`src/rtl/btn_counter_ctrl.sv`:
```
// Button front end for the FND counter: synchronize, debounce and edge-detect
// three push-buttons, then drive run/clear/direction controls from a small FSM.
module btn_counter_ctrl #(
  parameter int CLK_FREQ  = 100_000_000,
  parameter int SAMPLE_HZ = 1_000,
  parameter int DEB_LEN   = 8
) (
  input  logic       clk,
  input  logic       reset,
  input  logic       btn_run,
  input  logic       btn_clear,
  input  logic       btn_mode,
  output logic       o_run_en,
  output logic       o_clear,
  output logic       o_up,
  output logic [1:0] o_state
);

  localparam int DIV   = CLK_FREQ / SAMPLE_HZ;
  localparam int CNT_W = (DIV > 1) ? $clog2(DIV) : 1;
  localparam logic [CNT_W-1:0] CNT_MAX = CNT_W'(DIV - 1);

  localparam logic [1:0] ST_STOP  = 2'b00;
  localparam logic [1:0] ST_RUN   = 2'b01;
  localparam logic [1:0] ST_CLEAR = 2'b10;

  localparam int B_RUN   = 0;
  localparam int B_CLEAR = 1;
  localparam int B_MODE  = 2;

  logic [CNT_W-1:0] cnt_q;
  logic             sample_tick;
  logic             tick_d1_q;

  assign sample_tick = (cnt_q == CNT_MAX);

  always_ff @(posedge clk or negedge reset) begin
    if (!reset) begin
      cnt_q     <= '0;
      tick_d1_q <= 1'b0;
    end else begin
      tick_d1_q <= sample_tick;
      if (sample_tick) begin
        cnt_q <= '0;
      end else begin
        cnt_q <= cnt_q + CNT_W'(1);
      end
    end
  end

  logic [2:0] btn_raw;
  logic [2:0] btn_pulse;

  assign btn_raw = {btn_mode, btn_clear, btn_run};

  // One identical sync/debounce/edge chain per button; the level only moves
  // on the clock after a tick, once the whole sample window agrees.
  genvar gi;
  generate
    for (gi = 0; gi < 3; gi++) begin : g_btn
      logic               sync1_q;
      logic               sync2_q;
      logic [DEB_LEN-1:0] sh_q;
      logic               deb_q;
      logic               deb_d1_q;

      always_ff @(posedge clk or negedge reset) begin
        if (!reset) begin
          sync1_q  <= 1'b0;
          sync2_q  <= 1'b0;
          sh_q     <= '0;
          deb_q    <= 1'b0;
          deb_d1_q <= 1'b0;
        end else begin
          sync1_q  <= btn_raw[gi];
          sync2_q  <= sync1_q;
          deb_d1_q <= deb_q;
          if (sample_tick) begin
            sh_q <= {sh_q[DEB_LEN-2:0], sync2_q};
          end
          if (tick_d1_q) begin
            if (&sh_q) begin
              deb_q <= 1'b1;
            end else if (~|sh_q) begin
              deb_q <= 1'b0;
            end
          end
        end
      end

      assign btn_pulse[gi] = deb_q & ~deb_d1_q;
    end
  endgenerate

  logic [1:0] state_q;
  logic [1:0] state_d;
  logic       up_q;
  logic       up_d;

  always_comb begin
    state_d = state_q;
    case (state_q)
      ST_STOP: begin
        if (btn_pulse[B_CLEAR]) begin
          state_d = ST_CLEAR;
        end else if (btn_pulse[B_RUN]) begin
          state_d = ST_RUN;
        end
      end
      ST_RUN: begin
        if (btn_pulse[B_CLEAR]) begin
          state_d = ST_CLEAR;
        end else if (btn_pulse[B_RUN]) begin
          state_d = ST_STOP;
        end
      end
      ST_CLEAR: state_d = ST_STOP;
      default:  state_d = ST_STOP;
    endcase
  end

  // Direction is independent of the FSM, so a mode press is honoured even in CLEAR.
  always_comb begin
    up_d = up_q ^ btn_pulse[B_MODE];
  end

  always_ff @(posedge clk or negedge reset) begin
    if (!reset) begin
      state_q <= ST_STOP;
      up_q    <= 1'b1;
    end else begin
      state_q <= state_d;
      up_q    <= up_d;
    end
  end

  assign o_run_en = (state_q == ST_RUN);
  assign o_clear  = (state_q == ST_CLEAR);
  assign o_up     = up_q;
  assign o_state  = state_q;

endmodule

```
`config.mk`:
```
export PLATFORM = ihp-sg13g2
export DESIGN_NAME = btn_counter_ctrl
export DESIGN_NICKNAME = d
export VERILOG_FILES = /design/src/rtl/btn_counter_ctrl.sv
export SDC_FILE = /design/constraint.sdc
export NUM_CORES = 1
export LEC_CHECK = 0
export BUFFER_PORTS_ARGS = -buffer_cell sg13g2_buf_2
export CAP_MARGIN = 10
export CELL_PAD_IN_SITES_DETAIL_PLACEMENT = 0
export CELL_PAD_IN_SITES_GLOBAL_PLACEMENT = 1
export CORE_MARGIN = 25
export CORE_UTILIZATION = 45
export DETAILED_ROUTE_END_ITERATION = 10
export HOLD_SLACK_MARGIN = 0.03
export PLACE_DENSITY_LB_ADDON = 0.1
export REMOVE_ABC_BUFFERS = 1
export SETUP_SLACK_MARGIN = 0.3
export SLEW_MARGIN = 20
export SYNTH_ARGS = -nofsm -noshare
export SYNTH_HDL_FRONTEND = slang
export SYNTH_SLANG_ARGS = --single-unit
```
`constraint.sdc`:
```
create_clock -name clk -period 1.63 [get_ports clk]
set_input_delay 0.326 -clock clk [delete_from_list [all_inputs] [get_ports clk]]
set_output_delay 0.326 -clock clk [all_outputs]
set_load 0.03 [all_outputs]
```
`ihp-sg13g2_excerpts/config.mk`:
```
# Excerpt of ihp-sg13g2/config.mk
# The design's config.mk overrides what is set with ?=.
export DONT_USE_CELLS += \
sg13g2_lgcp_1 \
sg13g2_sighold \
sg13g2_slgcp_1 \
sg13g2_dfrbp_2
export IO_PLACER_V ?= Metal2
export IO_PLACER_H ?= Metal3
export MIN_ROUTING_LAYER    ?= Metal2
export MAX_ROUTING_LAYER    ?= Metal5
```
`ihp-sg13g2_excerpts/tech.lef`:
```
# Excerpt of ihp-sg13g2/lef/sg13g2_tech.lef
LAYER Metal2
  TYPE ROUTING ;
  DIRECTION VERTICAL ;
  PITCH 0.48 ;
  WIDTH 0.20 ;
END Metal2
LAYER Metal3
  TYPE ROUTING ;
  DIRECTION HORIZONTAL ;
  PITCH 0.42 ;
  WIDTH 0.20 ;
END Metal3
LAYER Metal4
  TYPE ROUTING ;
  DIRECTION VERTICAL ;
  PITCH 0.48 ;
  WIDTH 0.20 ;
END Metal4
LAYER Metal5
  TYPE ROUTING ;
  DIRECTION HORIZONTAL ;
  PITCH 0.42 ;
  WIDTH 0.20 ;
END Metal5
# Excerpt of ihp-sg13g2/lef/sg13g2_stdcell.lef
SITE CoreSite
  CLASS CORE ;
  SIZE 0.48 BY 3.78 ;
END CoreSite
```
`ihp-sg13g2_excerpts/setRC.tcl`:
```
# Excerpt of ihp-sg13g2/setRC.tcl
# kohm/um and pF/um, for estimates until the routed wires are extracted.
set_layer_rc -layer Metal2 -resistance 2.53519E-03 -capacitance 1.69121E-04
set_layer_rc -layer Metal3 -resistance 1.54329E-03 -capacitance 1.82832E-04
set_layer_rc -layer Metal4 -resistance 6.31424E-04 -capacitance 1.66454E-04
set_layer_rc -layer Metal5 -resistance 6.84051E-04 -capacitance 8.57431E-05
set_wire_rc -signal -resistance 2.07259E-03 -capacitance 1.73072E-04
set_wire_rc -clock -resistance 2.48603E-03 -capacitance 1.44812E-04
```
`ihp-sg13g2_excerpts/cells.lib`:
```
/* Parts of the Liberty data used for synthesis and timing (excerpt, values as in the source). It
   holds, for a selection of cell families, the type with the most instances after synthesis of run
   1. It also covers part of the worst setup path after layout of run 1. Some of that path's arcs
   have their delay table, with only the index points near the path's slews and loads. Where several
   tables fit an arc's edges, the slowest sets its delay; tables that set no delay on this path are
   left out. Other cells, attributes and tables are omitted. */
/* ihp-sg13g2/lib/sg13g2_stdcell_typ_1p20V_25C.lib */
library (sg13g2_stdcell_typ_1p20V_25C) {
  delay_model : table_lookup;
  capacitive_load_unit (1,pf);
  leakage_power_unit : "1pW";
  time_unit : "1ns";
  voltage_unit : "1V";
  nom_temperature : 25;
  nom_voltage : 1.2;
  operating_conditions (sg13g2_stdcell_typ_1p20V_25C) {
    process : 1;
    temperature : 25;
    voltage : 1.2;
  }
  lu_table_template (TIMING_DELAY_7x7ds1) {
    variable_1 : input_net_transition;
    variable_2 : total_output_net_capacitance;
  }
  cell (sg13g2_and4_1) {
    area : 14.5152;
    pin (X) {
      direction : "output";
      function : "(A*B*C*D)";
      timing () {
        related_pin : "B";
        timing_sense : positive_unate;
        timing_type : combinational;
        cell_rise (TIMING_DELAY_7x7ds1) {
          index_1 ("0.0186, 0.0966, 0.174");
          index_2 ("0.001, 0.0234, 0.039");
          values ( \
            "0.127583, 0.210797, 0.255763", \
            "0.157046, 0.240545, 0.285983", \
            "0.18056, 0.26552, 0.311143" \
          );
        }
      }
    }
    pin (A) {
      direction : "input";
      capacitance : 0.00236977;
    }
    pin (B) {
      direction : "input";
      capacitance : 0.00249579;
    }
    pin (C) {
      direction : "input";
      capacitance : 0.00249119;
    }
    pin (D) {
      direction : "input";
      capacitance : 0.00249915;
    }
  }
  cell (sg13g2_buf_2) {
    area : 9.072;
    pin (X) {
      direction : "output";
      function : "A";
      timing () {
        related_pin : "A";
        timing_sense : positive_unate;
        timing_type : combinational;
        cell_rise (TIMING_DELAY_7x7ds1) {
          index_1 ("0.0186, 0.0966, 0.174, 0.3294");
          index_2 ("0.0468, 0.078, 0.1296");
          values ( \
            "0.126202, 0.169967, 0.241918", \
            "0.164723, 0.20844, 0.280341", \
            "0.190429, 0.234213, 0.306203", \
            "0.229717, 0.272788, 0.344359" \
          );
        }
      }
    }
    pin (A) {
      direction : "input";
      capacitance : 0.00261926;
    }
  }
  cell (sg13g2_dfrbpq_1) {
    area : 48.9888;
    cell_leakage_power : 510.516;
    pin (Q) {
      direction : "output";
      function : "IQ";
      timing () {
        related_pin : "CLK";
        timing_sense : non_unate;
        timing_type : rising_edge;
        cell_rise (TIMING_DELAY_7x7ds1) {
          index_1 ("0.0186, 0.0966");
          index_2 ("0.001, 0.0234");
          values ( \
            "0.156312, 0.221556", \
            "0.193883, 0.259702" \
          );
        }
      }
    }
    pin (CLK) {
      direction : "input";
      capacitance : 0.00276968;
    }
    pin (D) {
      direction : "input";
      capacitance : 0.00141962;
    }
    pin (RESET_B) {
      direction : "input";
      capacitance : 0.00508666;
    }
    ff (IQ,IQN) {
      clear : "RESET_B'";
      clocked_on : "CLK";
      next_state : "D";
    }
  }
  cell (sg13g2_mux2_1) {
    area : 18.144;
    cell_leakage_power : 246.339;
    pin (X) {
      direction : "output";
      function : "(!S*A0)+(S*A1)";
      timing () {
        related_pin : "S";
        timing_sense : negative_unate;
        timing_type : combinational;
        when : "(A0 * !A1)";
        cell_fall (TIMING_DELAY_7x7ds1) {
          index_1 ("0.0186, 0.0966, 0.174");
          index_2 ("0.001, 0.0234, 0.039");
          values ( \
            "0.138607, 0.204684, 0.240811", \
            "0.171992, 0.237997, 0.274246", \
            "0.193266, 0.259153, 0.295551" \
          );
        }
      }
    }
    pin (A0) {
      direction : "input";
      capacitance : 0.00278055;
    }
    pin (A1) {
      direction : "input";
      capacitance : 0.00288461;
    }
    pin (S) {
      direction : "input";
      capacitance : 0.00505031;
    }
  }
  cell (sg13g2_nand3_1) {
    area : 9.072;
    pin (Y) {
      direction : "output";
      function : "!(A*B*C)";
      timing () {
        related_pin : "B";
        timing_sense : negative_unate;
        timing_type : combinational;
        cell_fall (TIMING_DELAY_7x7ds1) {
          index_1 ("0.0186, 0.0966");
          index_2 ("0.001, 0.0234");
          values ( \
            "0.0533148, 0.188643", \
            "0.0793009, 0.223065" \
          );
        }
      }
    }
    pin (A) {
      direction : "input";
      capacitance : 0.00287977;
    }
    pin (B) {
      direction : "input";
      capacitance : 0.00300949;
    }
    pin (C) {
      direction : "input";
      capacitance : 0.00297917;
    }
  }
  cell (sg13g2_nand4_1) {
    area : 10.8864;
    cell_leakage_power : 91.5718;
    pin (Y) {
      direction : "output";
      function : "!(A*B*C*D)";
    }
    pin (A) {
      direction : "input";
      capacitance : 0.00287103;
    }
    pin (B) {
      direction : "input";
      capacitance : 0.00301034;
    }
    pin (C) {
      direction : "input";
      capacitance : 0.00302907;
    }
    pin (D) {
      direction : "input";
      capacitance : 0.00299934;
    }
  }
  cell (sg13g2_nor2_1) {
    area : 7.2576;
    cell_leakage_power : 82.9235;
    pin (Y) {
      direction : "output";
      function : "!(A+B)";
    }
    pin (A) {
      direction : "input";
      capacitance : 0.00304068;
    }
    pin (B) {
      direction : "input";
      capacitance : 0.00291906;
    }
  }
  cell (sg13g2_nor3_2) {
    area : 16.3296;
    pin (Y) {
      direction : "output";
      function : "!(A+B+C)";
      timing () {
        related_pin : "C";
        timing_sense : negative_unate;
        timing_type : combinational;
        cell_rise (TIMING_DELAY_7x7ds1) {
          index_1 ("0.0966, 0.174");
          index_2 ("0.001, 0.0468");
          values ( \
            "0.0695274, 0.282839", \
            "0.0837911, 0.313448" \
          );
        }
      }
    }
    pin (A) {
      direction : "input";
      capacitance : 0.00575969;
    }
    pin (B) {
      direction : "input";
      capacitance : 0.0057518;
    }
    pin (C) {
      direction : "input";
      capacitance : 0.00557185;
    }
  }
  cell (sg13g2_xnor2_1) {
    area : 14.5152;
    cell_leakage_power : 194.767;
    pin (Y) {
      direction : "output";
      function : "!(A^B)";
    }
    pin (A) {
      direction : "input";
      capacitance : 0.00562179;
    }
    pin (B) {
      direction : "input";
      capacitance : 0.00508831;
    }
  }
}
```
; ---- After elaboration in Yosys (flattened, before gate mapping)
; Cells that the tools add are included.
[totals]
ff_bits = 57
input_bits = 5
output_inout_bits = 5
word_cells = 58
[classes]
n_addsub = 1
eq_ne = 8
muxes = 12
bitwise = 7
n_reduce_logical = 11
[ops]
columns = operator, n
row1 = 8-bit AND reduction, 3
row2 = 8-bit OR reduction, 3
row3 = "17-bit by 1-bit adder with 17-bit output, second input constant", 1
row4 = "17-bit == test, second input constant", 1
row5 = 17-bit 2-to-1 mux, 1
row6 = 2-bit 2-to-1 mux, 4
row7 = 2-bit AND reduction, 4
row8 = 1-bit 2-to-1 mux, 6
row9 = "2-bit != test, second input constant", 3
row10 = 2-bit one-hot mux with 2 select lines, 1
row11 = 1-bit AND, 3
row12 = "3-bit by 1-bit != test with 1-bit output, second input constant", 1
row13 = "3-bit != test, second input constant", 1
row14 = 1-bit NOT, 3
row15 = "2-bit by 1-bit == test with 1-bit output, second input constant", 1
row16 = "2-bit == test, second input constant", 1
row17 = 2-bit logical NOT, 1
row18 = 1-bit XOR, 1

; ---- Logic depth before layout (Yosys ltp)
; Gate-level depths: netlist of run 1.
[logic_depth]
word_depth = 5
mapped_depth = 6
ltp_nobuf = 4

; ---- Worst setup path before layout of run 1
; OpenSTA, ideal clock, no wires.
[synth_path]
kind = register -> register
startpoint = register cnt_q[1]
endpoint = register g_btn[0].sh_q[4]
arrival_time_ps = 1012
slack_ps = 496
path_stages_with_launch = 7
n_path_buf = 2
synth_period_minus_slack_ps = 1134
cell_sequence = dfrbpq_1 > and4_1 > nand3_1 > nor3_2 > buf_8 > buf_8 > mux2_1
[synth_between]
elab_chain_cells = 1
[synth_lines]
columns = element, line_no
row1 = start: declaration, 31  ; logic [CNT_W-1:0] cnt_q;
row2 = start signal: assignment, 46  ; cnt_q <= cnt_q + CNT_W'(1);
row3 = 17-bit == test, 35  ; assign sample_tick = (cnt_q == CNT_MAX);
row4 = end signal: assignment, 79  ; sh_q <= {sh_q[DEB_LEN-2:0], sync2_q};
row5 = end: declaration, 63  ; logic [DEB_LEN-1:0] sh_q;
; No other way between the ends.
; A chain may end at the register's enable or synchronous reset.

; ---- Final worst setup path of run 1
[layout_path]
startpoint = register cnt_q[1]
endpoint = register g_btn[1].sh_q[6]
[layout_between]
elab_chain_cells = 1
[layout_lines]
columns = element, line_no
row1 = 17-bit == test, 35
row2 = end signal: assignment, 79
row3 = end: declaration, 63
; No other way between the ends.

; ---- Use of the excerpt's cells after synthesis of run 1
[synth_cell_usage]
columns = lib_cell, n, total_area_um2
row1 = dfrbpq_1, 57, 2792.4
row2 = mux2_1, 24, 435.5
row3 = nor2_1, 14, 101.6
row4 = xnor2_1, 13, 188.7
row5 = nand4_1, 11, 119.8
row6 = nand3_1, 8, 72.6
row7 = nor3_2, 2, 32.7
row8 = and4_1, 2, 29.0
row9 = types not in the excerpt (15), 49, 506.2
row10 = all cells, 180, 4278.4

; ---- Worst setup path after layout of run 1, arc by arc
; Loads are pin plus wire capacitance. Wire resistance can move a delay away from a plain table lookup.
[layout_path_start]
kind = register -> register
launch_clk_at_ns = 0.3267
[layout_arcs]
columns = lib_cell, pins, edges, input_wire_delay_ns, input_transition_ns, fanout, output_load_pF, cell_delay_ns, t_out_ns
row1 = dfrbpq_1, CLK to Q, rise to rise, 0.0000, 0.0300, 5, 0.0228, 0.2252, 0.5520
row2 = and4_1, B to X, rise to rise, 0.0001, 0.0990, 4, 0.0166, 0.2158, 0.7679
row3 = nand3_1, B to Y, rise to fall, 0.0002, 0.0905, 2, 0.0111, 0.1420, 0.9100
row4 = nor3_2, C to Y, fall to rise, 0.0001, 0.1214, 5, 0.0186, 0.1580, 1.0682
row5 = buf_2, A to X, rise to rise, 0.0002, 0.1564, 8, 0.0547, 0.1950, 1.2635
row6 = mux2_1, S to X, rise to fall, 0.0007, 0.1187, 1, 0.0042, 0.1876, 1.4518
[layout_capture]
arrival_time_ns = 1.4518
required_time_ns = 1.8399
slack_ns = 0.3881

==> flow_summary.json, run 1 <==
{
  "chipHeight_um": 147.5,
  "synthSimpleGateAreaFrac_pct": 14.59,
  "synth_most_common_cell": "sg13g2_dfrbpq_1",
  "dominantRegCellSynth": "sg13g2_dfrbpq_1",
  "ys_seq_elements": 57,
  "synth.area.top_cells": "sg13g2_dfrbpq_1 (65%), sg13g2_mux2_1 (10%), sg13g2_xnor2_1 (4.4%)",
  "synth_largest_area_cell": "sg13g2_dfrbpq_1",
  "num_vias": 1405,
  "final-hold-violation-count": 0,
  "worst_slew_pin_slew_ns": 0.3108,
  "drv_cap": 0,
  "drive_gt1_share_pct": 14.60,
  "critPathRequiredTime_ns": 1.84,
  "port-buffer-count": 9,
  "synth_xor_xnor_area_share_pct": 5.768,
  "drt-metal2-wl_mm": 3.086,
  "detailedRoute.firstPassIterationCount": 4,
  "sort_of_element_at_the_start_of_the_critical_path": "register",
  "layout_worst_path_cycle_share_pct": 76.19,
  "cell_area_after_synthesis_um2": 4278,
  "regToRegEndpoint": "g_btn[1].sh_q[6]",
  "via_per_inst": 6.217,
  "cts_tree": "built",
  "totalPowerFinal_mw": 3.054,
  "outcome": "finished with violations",
  "seq_area_frac_synth_pct": 65.27,
  "clk_pin_slew_worst_setup_hold_paths_ns": 0.03,
  "worstPathArrival_ns": 1.45,
  "postSynthCellCount": 180,
  "timing.final.setup_violations": 0,
  "dp_hpwl_mm": 3.856,
  "synth_top_area_share_pct": 65.27,
  "antenna-diode-count": 0,
  "placedInstanceArea_um2": 4411,
  "number_of_buffers_inserted_during_clock_tree_synthesis": 17,
  "detail_route.wirelength_mm": 5.448,
  "clock_sink_count": 57,
  "layout-area-overhead-vs-synth_pct": 13.40,
  "final_worst_clock_skew_ns": 0.004571,
  "clock_tree.htree_level_count": 4,
  "synth_cell_type_count": 23,
  "final.min_clock_period_ns": 1.242,
  "fin_tns_setup_ns": 0,
  "synth_compound_area_share_pct": 1.739,
  "relative_slew_margins_pct": 87.60,
  "final_design_area_no_fill_um2": 4852,
  "cts.hold.buffers_added": 0,
  "number_of_antenna_violations_at_the_first_check_in_global_routing": 0,
  "synth_commonest_cells": "sg13g2_dfrbpq_1 (57), sg13g2_mux2_1 (24), sg13g2_nor2_1 (14)",
  "io_pins": 10,
  "metal4_wirelength_um": 38,
  "first_global_vias": 1466,
  "cts_buffer_depth": 2,
  "gp_congestion": 0.4834,
  "die_w_um": 147.5,
  "worstSetupEndpointType": "register",
  "drt_iter0_markers": 63,
  "power_per_cell_area_nw_per_um2": 629.4,
  "achievable-frequency_mhz": 805.2,
  "std_cell_rows": 25,
  "syn_area_per_cell_um2": 23.77,
  "synth_comb_area_leader": "simple AND/OR/NAND/NOR gates",
  "cp-endpoint": "g_btn[1].sh_q[6]",
  "hold_class": "in2reg",
  "start_to_end_type_of_the_worst_setup_path": "reg2reg",
  "reg2reg_depth": 5,
  "worst_reg2reg_startpoint": "cnt_q[1]",
  "critical_path_peak_fanout": 8,
  "max_fanout_violation_count": 1,
  "synth_mux_area_share_pct": 10.18,
  "total_grt_usage_pct": 3.850,
  "drc": 0,
  "cts_root_buf": "sg13g2_buf_4",
  "worst_case_register_to_register_setup_slack_ns": 0.39,
  "start_util_pct": 46.69,
  "die_outline_area_um2": 21760,
  "route.detailed.wl_per_inst_um": 24.11,
  "fin_nets": 226,
  "syn_warnings": 1,
  "num_tap_cells": 0,
  "globalRouteOverflowTotal": 0,
  "grt_start_max_net_pins": 17,
  "grt_pass1_wl_mm": 9.079,
  "rsz0062_at_grt": "yes",
  "failing_checks": "fanout limit",
  "critPathLaunch": "cnt_q[1]",
  "clock_latency_ns": 0.33,
  "floorplan.core_area_um2": 9163,
  "pins_over_their_slew_limit": 0,
  "route.metal3.wl_mm": 2.323,
  "worst_ir_drop_vdd_v": 0.005160,
  "route.antenna.remaining_nets": 0,
  "power.leakage_nw": 300.5
}
==> critical path: stages (launching register included) <==
cell	delay, ns
sg13g2_dfrbpq_1	0.23
sg13g2_and4_1	0.22
sg13g2_nand3_1	0.14
sg13g2_nor3_2	0.16
sg13g2_buf_2	0.20
sg13g2_mux2_1	0.19
==> power by group <==
group          internal [mW]  switching (mW)  total [mW]
logic                0.00617          0.0190      0.0252
clock network          0.750           0.393        1.14
registers               1.88        0.000931        1.88
total                   2.64           0.413        3.05
==> logic make-up after synthesis <==
kind of cell           after synthesis
AND/OR/NAND/NOR                     64
flip-flops                          57
multiplexers                        24
XOR/XNOR                            17
buffers and inverters               11
AO/OA/AOI/OAI                        7
==> layer usage <==
metal | global-route usage [%] | vias to the layer above | share of wire [%]
Metal3 | 5.763 | 12 | 43
Metal5 | 0 | - | 0
Metal2 | 10.14 | 622 | 57
Metal1 | - | 771 | -
Metal4 | 0 | 0 | 0.70
==> worst min-delay path by stage <==
| stage | start | endpoint | slack, ns | cells after the start |
|---|---|---|---|---|
| floorplan | g_btn[0].sync1_q | g_btn[0].sync2_q | 0.18 | 0 |
| global placement | g_btn[1].sync1_q | g_btn[1].sync2_q | 0.18 | 0 |
| detailed placement | g_btn[1].sync1_q | g_btn[1].sync2_q | 0.18 | 0 |
| CTS | btn_mode | g_btn[2].sync1_q | 0.07 | 1 |
| global route | btn_mode | g_btn[2].sync1_q | 0.06 | 1 |
| finish | btn_clear | g_btn[1].sync1_q | 0.08 | 1 |
==> through the flow <==
stage	setup WS (ns)	util, %	instances	hold slack, ns
after CTS	0.3143	52.87	225	0.07120
after global placement	0.3292	48.14	201	0.1847
after global routing	0.2854	52.95	226	0.05662
final	0.3881	52.95	226	0.08414
after floorplan	-0.0007211	-	177	0.1836
after detailed placement	0.2484	48.14	201	0.1842
==> repair_timing <==
item                                    4_1_cts  5_1_grt
setup buffers                                 0        1
gates resized for setup                       2        0
pin swaps                                     0        1
endpoints found under the setup margin       16       24
==> layout make-up <==
| class | instances | area (um^2) |
|---|---|---|
| Fill cell | 476 | 4311 |
| Sequential cell | 57 | 2792 |
| Multi-Input combinational cell | 112 | 1381 |
| Clock buffer | 17 | 391.9 |
| Timing Repair Buffer | 25 | 205.0 |
| Inverter | 8 | 43.55 |
| Clock inverter | 7 | 38.10 |
==> sequential cells by signal, summed over array words and instances (netlist names) <==
register	count
g_btn.sync1_q	3
g_btn.sync2_q	3
o_up	1
tick_d1_q	1
cnt_q	17
g_btn.sh_q	24
g_btn.deb_d1_q	3
o_state	2
g_btn.deb_q	3
==> cell usage in the layout (no fill, tap or decap), types with 3 or more instances in the layout <==
master           Yosys  final
sg13g2_a21o_1        3      3
sg13g2_and2_1        3      3
sg13g2_buf_1         0     12
sg13g2_buf_2         0     13
sg13g2_buf_8         2     16
sg13g2_dfrbpq_1     57     57
sg13g2_inv_1         8     15
sg13g2_mux2_1       24     24
sg13g2_nand2_1       4      4
sg13g2_nand3_1       8      8
sg13g2_nand4_1      11     11
sg13g2_nor2_1       14     14
sg13g2_nor2b_1       4      4
sg13g2_nor3_1        5      5
sg13g2_nor4_1        8      8
sg13g2_xnor2_1      13     13
sg13g2_xor2_1        4      4
Note: power is estimated with default switching activity, not from simulation.
==> run 2: changes to the inputs <==
==> constraint.sdc (replaced) <==
create_clock -name clk -period 1 [get_ports clk]
set_input_delay 0.2 -clock clk [delete_from_list [all_inputs] [get_ports clk]]
set_output_delay 0.2 -clock clk [all_outputs]
set_load 0.03 [all_outputs]
==> flow_summary.json, run 2 (synthesis gave the netlist of run 1 again) <==
{
  "worst_ir_drop_vdd_v": 0.004946,
  "layout-area-overhead-vs-synth_pct": 33.16,
  "final_worst_clock_skew_ns": 0.002693,
  "detail_route.wirelength_mm": 6.643,
  "drt-metal2-wl_mm": 3.831,
  "largest_register_ff_count": 24,
  "top_register": "g_btn.sh_q",
  "max_fanout_violation_count": 1,
  "layout_worst_path_cycle_share_pct": 115.5,
  "globalRouteOverflowTotal": 0,
  "clock_tree.htree_level_count": 4,
  "drive_gt1_share_pct": 31.38,
  "dp_hpwl_mm": 4.277,
  "first_global_vias": 1704,
  "metal3_track_usage_gr_pct": 6.412,
  "route.antenna.remaining_nets": 0,
  "std_cell_rows": 25,
  "globalRoute.busiestLayer": "Metal2",
  "switching_power_uw": 675.3,
  "num_tap_cells": 0,
  "port-buffer-count": 9,
  "grt_pass1_wl_mm": 10.58,
  "final-hold-violation-count": 0,
  "number_of_antenna_violations_at_the_first_check_in_global_routing": 0,
  "power.leakage_nw": 259.0,
  "floorplan.core_area_um2": 9163,
  "start_util_pct": 46.69,
  "worst_slew_pin_slew_ns": 0.2230,
  "route.metal3.wl_mm": 2.549,
  "comb_power_share_pct": 1.0,
  "filler_cell_count": 443,
  "chipHeight_um": 147.5,
  "number_of_buffers_inserted_during_clock_tree_synthesis": 17,
  "start_to_end_type_of_the_worst_setup_path": "reg2reg",
  "fin_nets": 290,
  "io_pins": 10,
  "rsz0062_at_grt": "yes",
  "use_metal4_pct": 0.02113,
  "switching_share_of_power_pct": 13.53,
  "power_per_cell_area_nw_per_um2": 876.2,
  "pins_over_their_slew_limit": 0,
  "critPathLaunch": "cnt_q[6]",
  "mostFrequentLayoutCell": "sg13g2_buf_1",
  "reg_top3": "g_btn.sh_q: 24 flops, cnt_q: 17 flops",
  "final_design_area_no_fill_um2": 5697,
  "final.min_clock_period_ns": 1.155,
  "internal_power_mw": 4.316,
  "worst_case_register_to_register_setup_slack_ns": -0.15,
  "cts_tree": "built",
  "die_outline_area_um2": 21760,
  "clk_pin_slew_worst_setup_hold_paths_ns": 0.03,
  "clock_latency_ns": 0.33,
  "placedInstanceArea_um2": 4665,
  "route.detailed.wl_per_inst_um": 22.91,
  "final.setup.worst_slack_ns": -0.1550,
  "num_vias": 1645,
  "power_frac_seq_pct": 61.6,
  "outcome": "finished with violations",
  "die_w_um": 147.5,
  "holdWs_ns": 0.08011,
  "sort_of_element_at_the_start_of_the_critical_path": "register",
  "most-common-layout-cells": "sg13g2_buf_1 (50), sg13g2_dfrbpq_1 (40), sg13g2_buf_8 (25)",
  "critical_path_peak_fanout": 3,
  "clock_sink_count": 57,
  "timing.final.setup_violations": 30,
  "antenna-diode-count": 0,
  "grt_start_max_net_pins": 17,
  "gp_congestion": 0.4835,
  "postLayoutCoreUtil_pct": 62.18,
  "cp-endpoint": "tick_d1_q",
  "global_route.usage.metal2_pct": 12.28,
  "cts_root_buf": "sg13g2_buf_4",
  "worst_reg2reg_startpoint": "cnt_q[6]",
  "failing_checks": "fanout limit, setup timing",
  "clockPowerShare_pct": 37.3,
  "cts_buffer_depth": 2,
  "drv_cap": 0,
  "achievable-frequency_mhz": 865.8,
  "hold_class": "in2async",
  "worstSetupEndpointType": "register",
  "dp_slack_ns": -0.1303,
  "drc": 0,
  "worstPathArrival_ns": 1.35,
  "metal4_wirelength_um": 262,
  "total_grt_usage_pct": 4.505,
  "via_per_inst": 5.672,
  "drt_iter0_markers": 50,
  "detailedRoute.firstPassIterationCount": 4,
  "regToRegEndpoint": "tick_d1_q",
  "reg2reg_depth": 10,
  "relative_slew_margins_pct": 91.11,
  "critPathRequiredTime_ns": 1.20
}
## run 2: worst min-delay path by stage
stage / startpoint / to / slack [ns] / cells past startpoint
floorplan: g_btn[0].sync1_q / g_btn[0].sync2_q / 0.18 / 0
finish: reset / cnt_q[8] / 0.08 / 1
CTS: reset / cnt_q[8] / 0.07 / 1
global route: reset / cnt_q[8] / 0.06 / 1
detailed placement: g_btn[1].sync1_q / g_btn[1].sync2_q / 0.18 / 0
global placement: g_btn[2].sync1_q / g_btn[2].sync2_q / 0.18 / 0
## run 2: area by class of cell
| class | count | area [um^2] | share of cell area [%] |
|---|---|---|---|
| Clock inverter | 7 | 38.10 | 0.6688 |
| Timing Repair Buffer | 89 | 896.3 | 15.73 |
| Multi-Input combinational cell | 112 | 1497 | 26.27 |
| Inverter | 8 | 50.80 | 0.8917 |
| Clock buffer | 17 | 391.9 | 6.879 |
| Sequential cell | 57 | 2823 | 49.55 |
## run 2: what timing repair did
action                                 CTS  global route
setup buffers                           23            11
hold buffers                             3             0
gates resized for setup                 39            25
pin swaps                               20            14
endpoints found under the hold margin    3             0
setup endpoints to repair               47            47
## run 2: stage by stage
stage | instances | total power [mW] | setup TNS (ns)
after floorplan | 177 | 3.102 | -17.74
after global routing | 290 | 5.147 | -4.201
after CTS | 279 | 5.026 | -1.172
after detailed placement | 229 | 3.147 | -3.278
after global placement | 229 | 3.144 | -2.275
final | 290 | 4.992 | -1.824
## run 2: worst max-delay path, stage by stage (launching register included)
cell and delay [ns]:
sg13g2_dfrbpq_2 0.19, sg13g2_buf_2 0.08, sg13g2_nand3b_1 0.16, sg13g2_buf_1 0.10, sg13g2_buf_1 0.07, sg13g2_buf_2 0.07
sg13g2_buf_1 0.07, sg13g2_buf_1 0.06, sg13g2_buf_1 0.06, sg13g2_buf_1 0.08, sg13g2_nor3_2 0.10
## run 2: layer usage
layer   share of wire [%]  up-vias
Metal4                3.9        0
Metal3                 38       50
Metal1                  -      908
Metal5                  0        -
Metal2                 58      687
## run 2: power groups by stage
stage | clock network [mW] | registers, mW | logic [mW]
after floorplan | 0 | 3.10 | 0.0000164
after global placement | 0 | 3.10 | 0.0429
after detailed placement | 0 | 3.10 | 0.0457
after CTS | 1.90 | 3.07 | 0.0529
after global routing | 2.01 | 3.07 | 0.0577
final | 1.86 | 3.08 | 0.0518
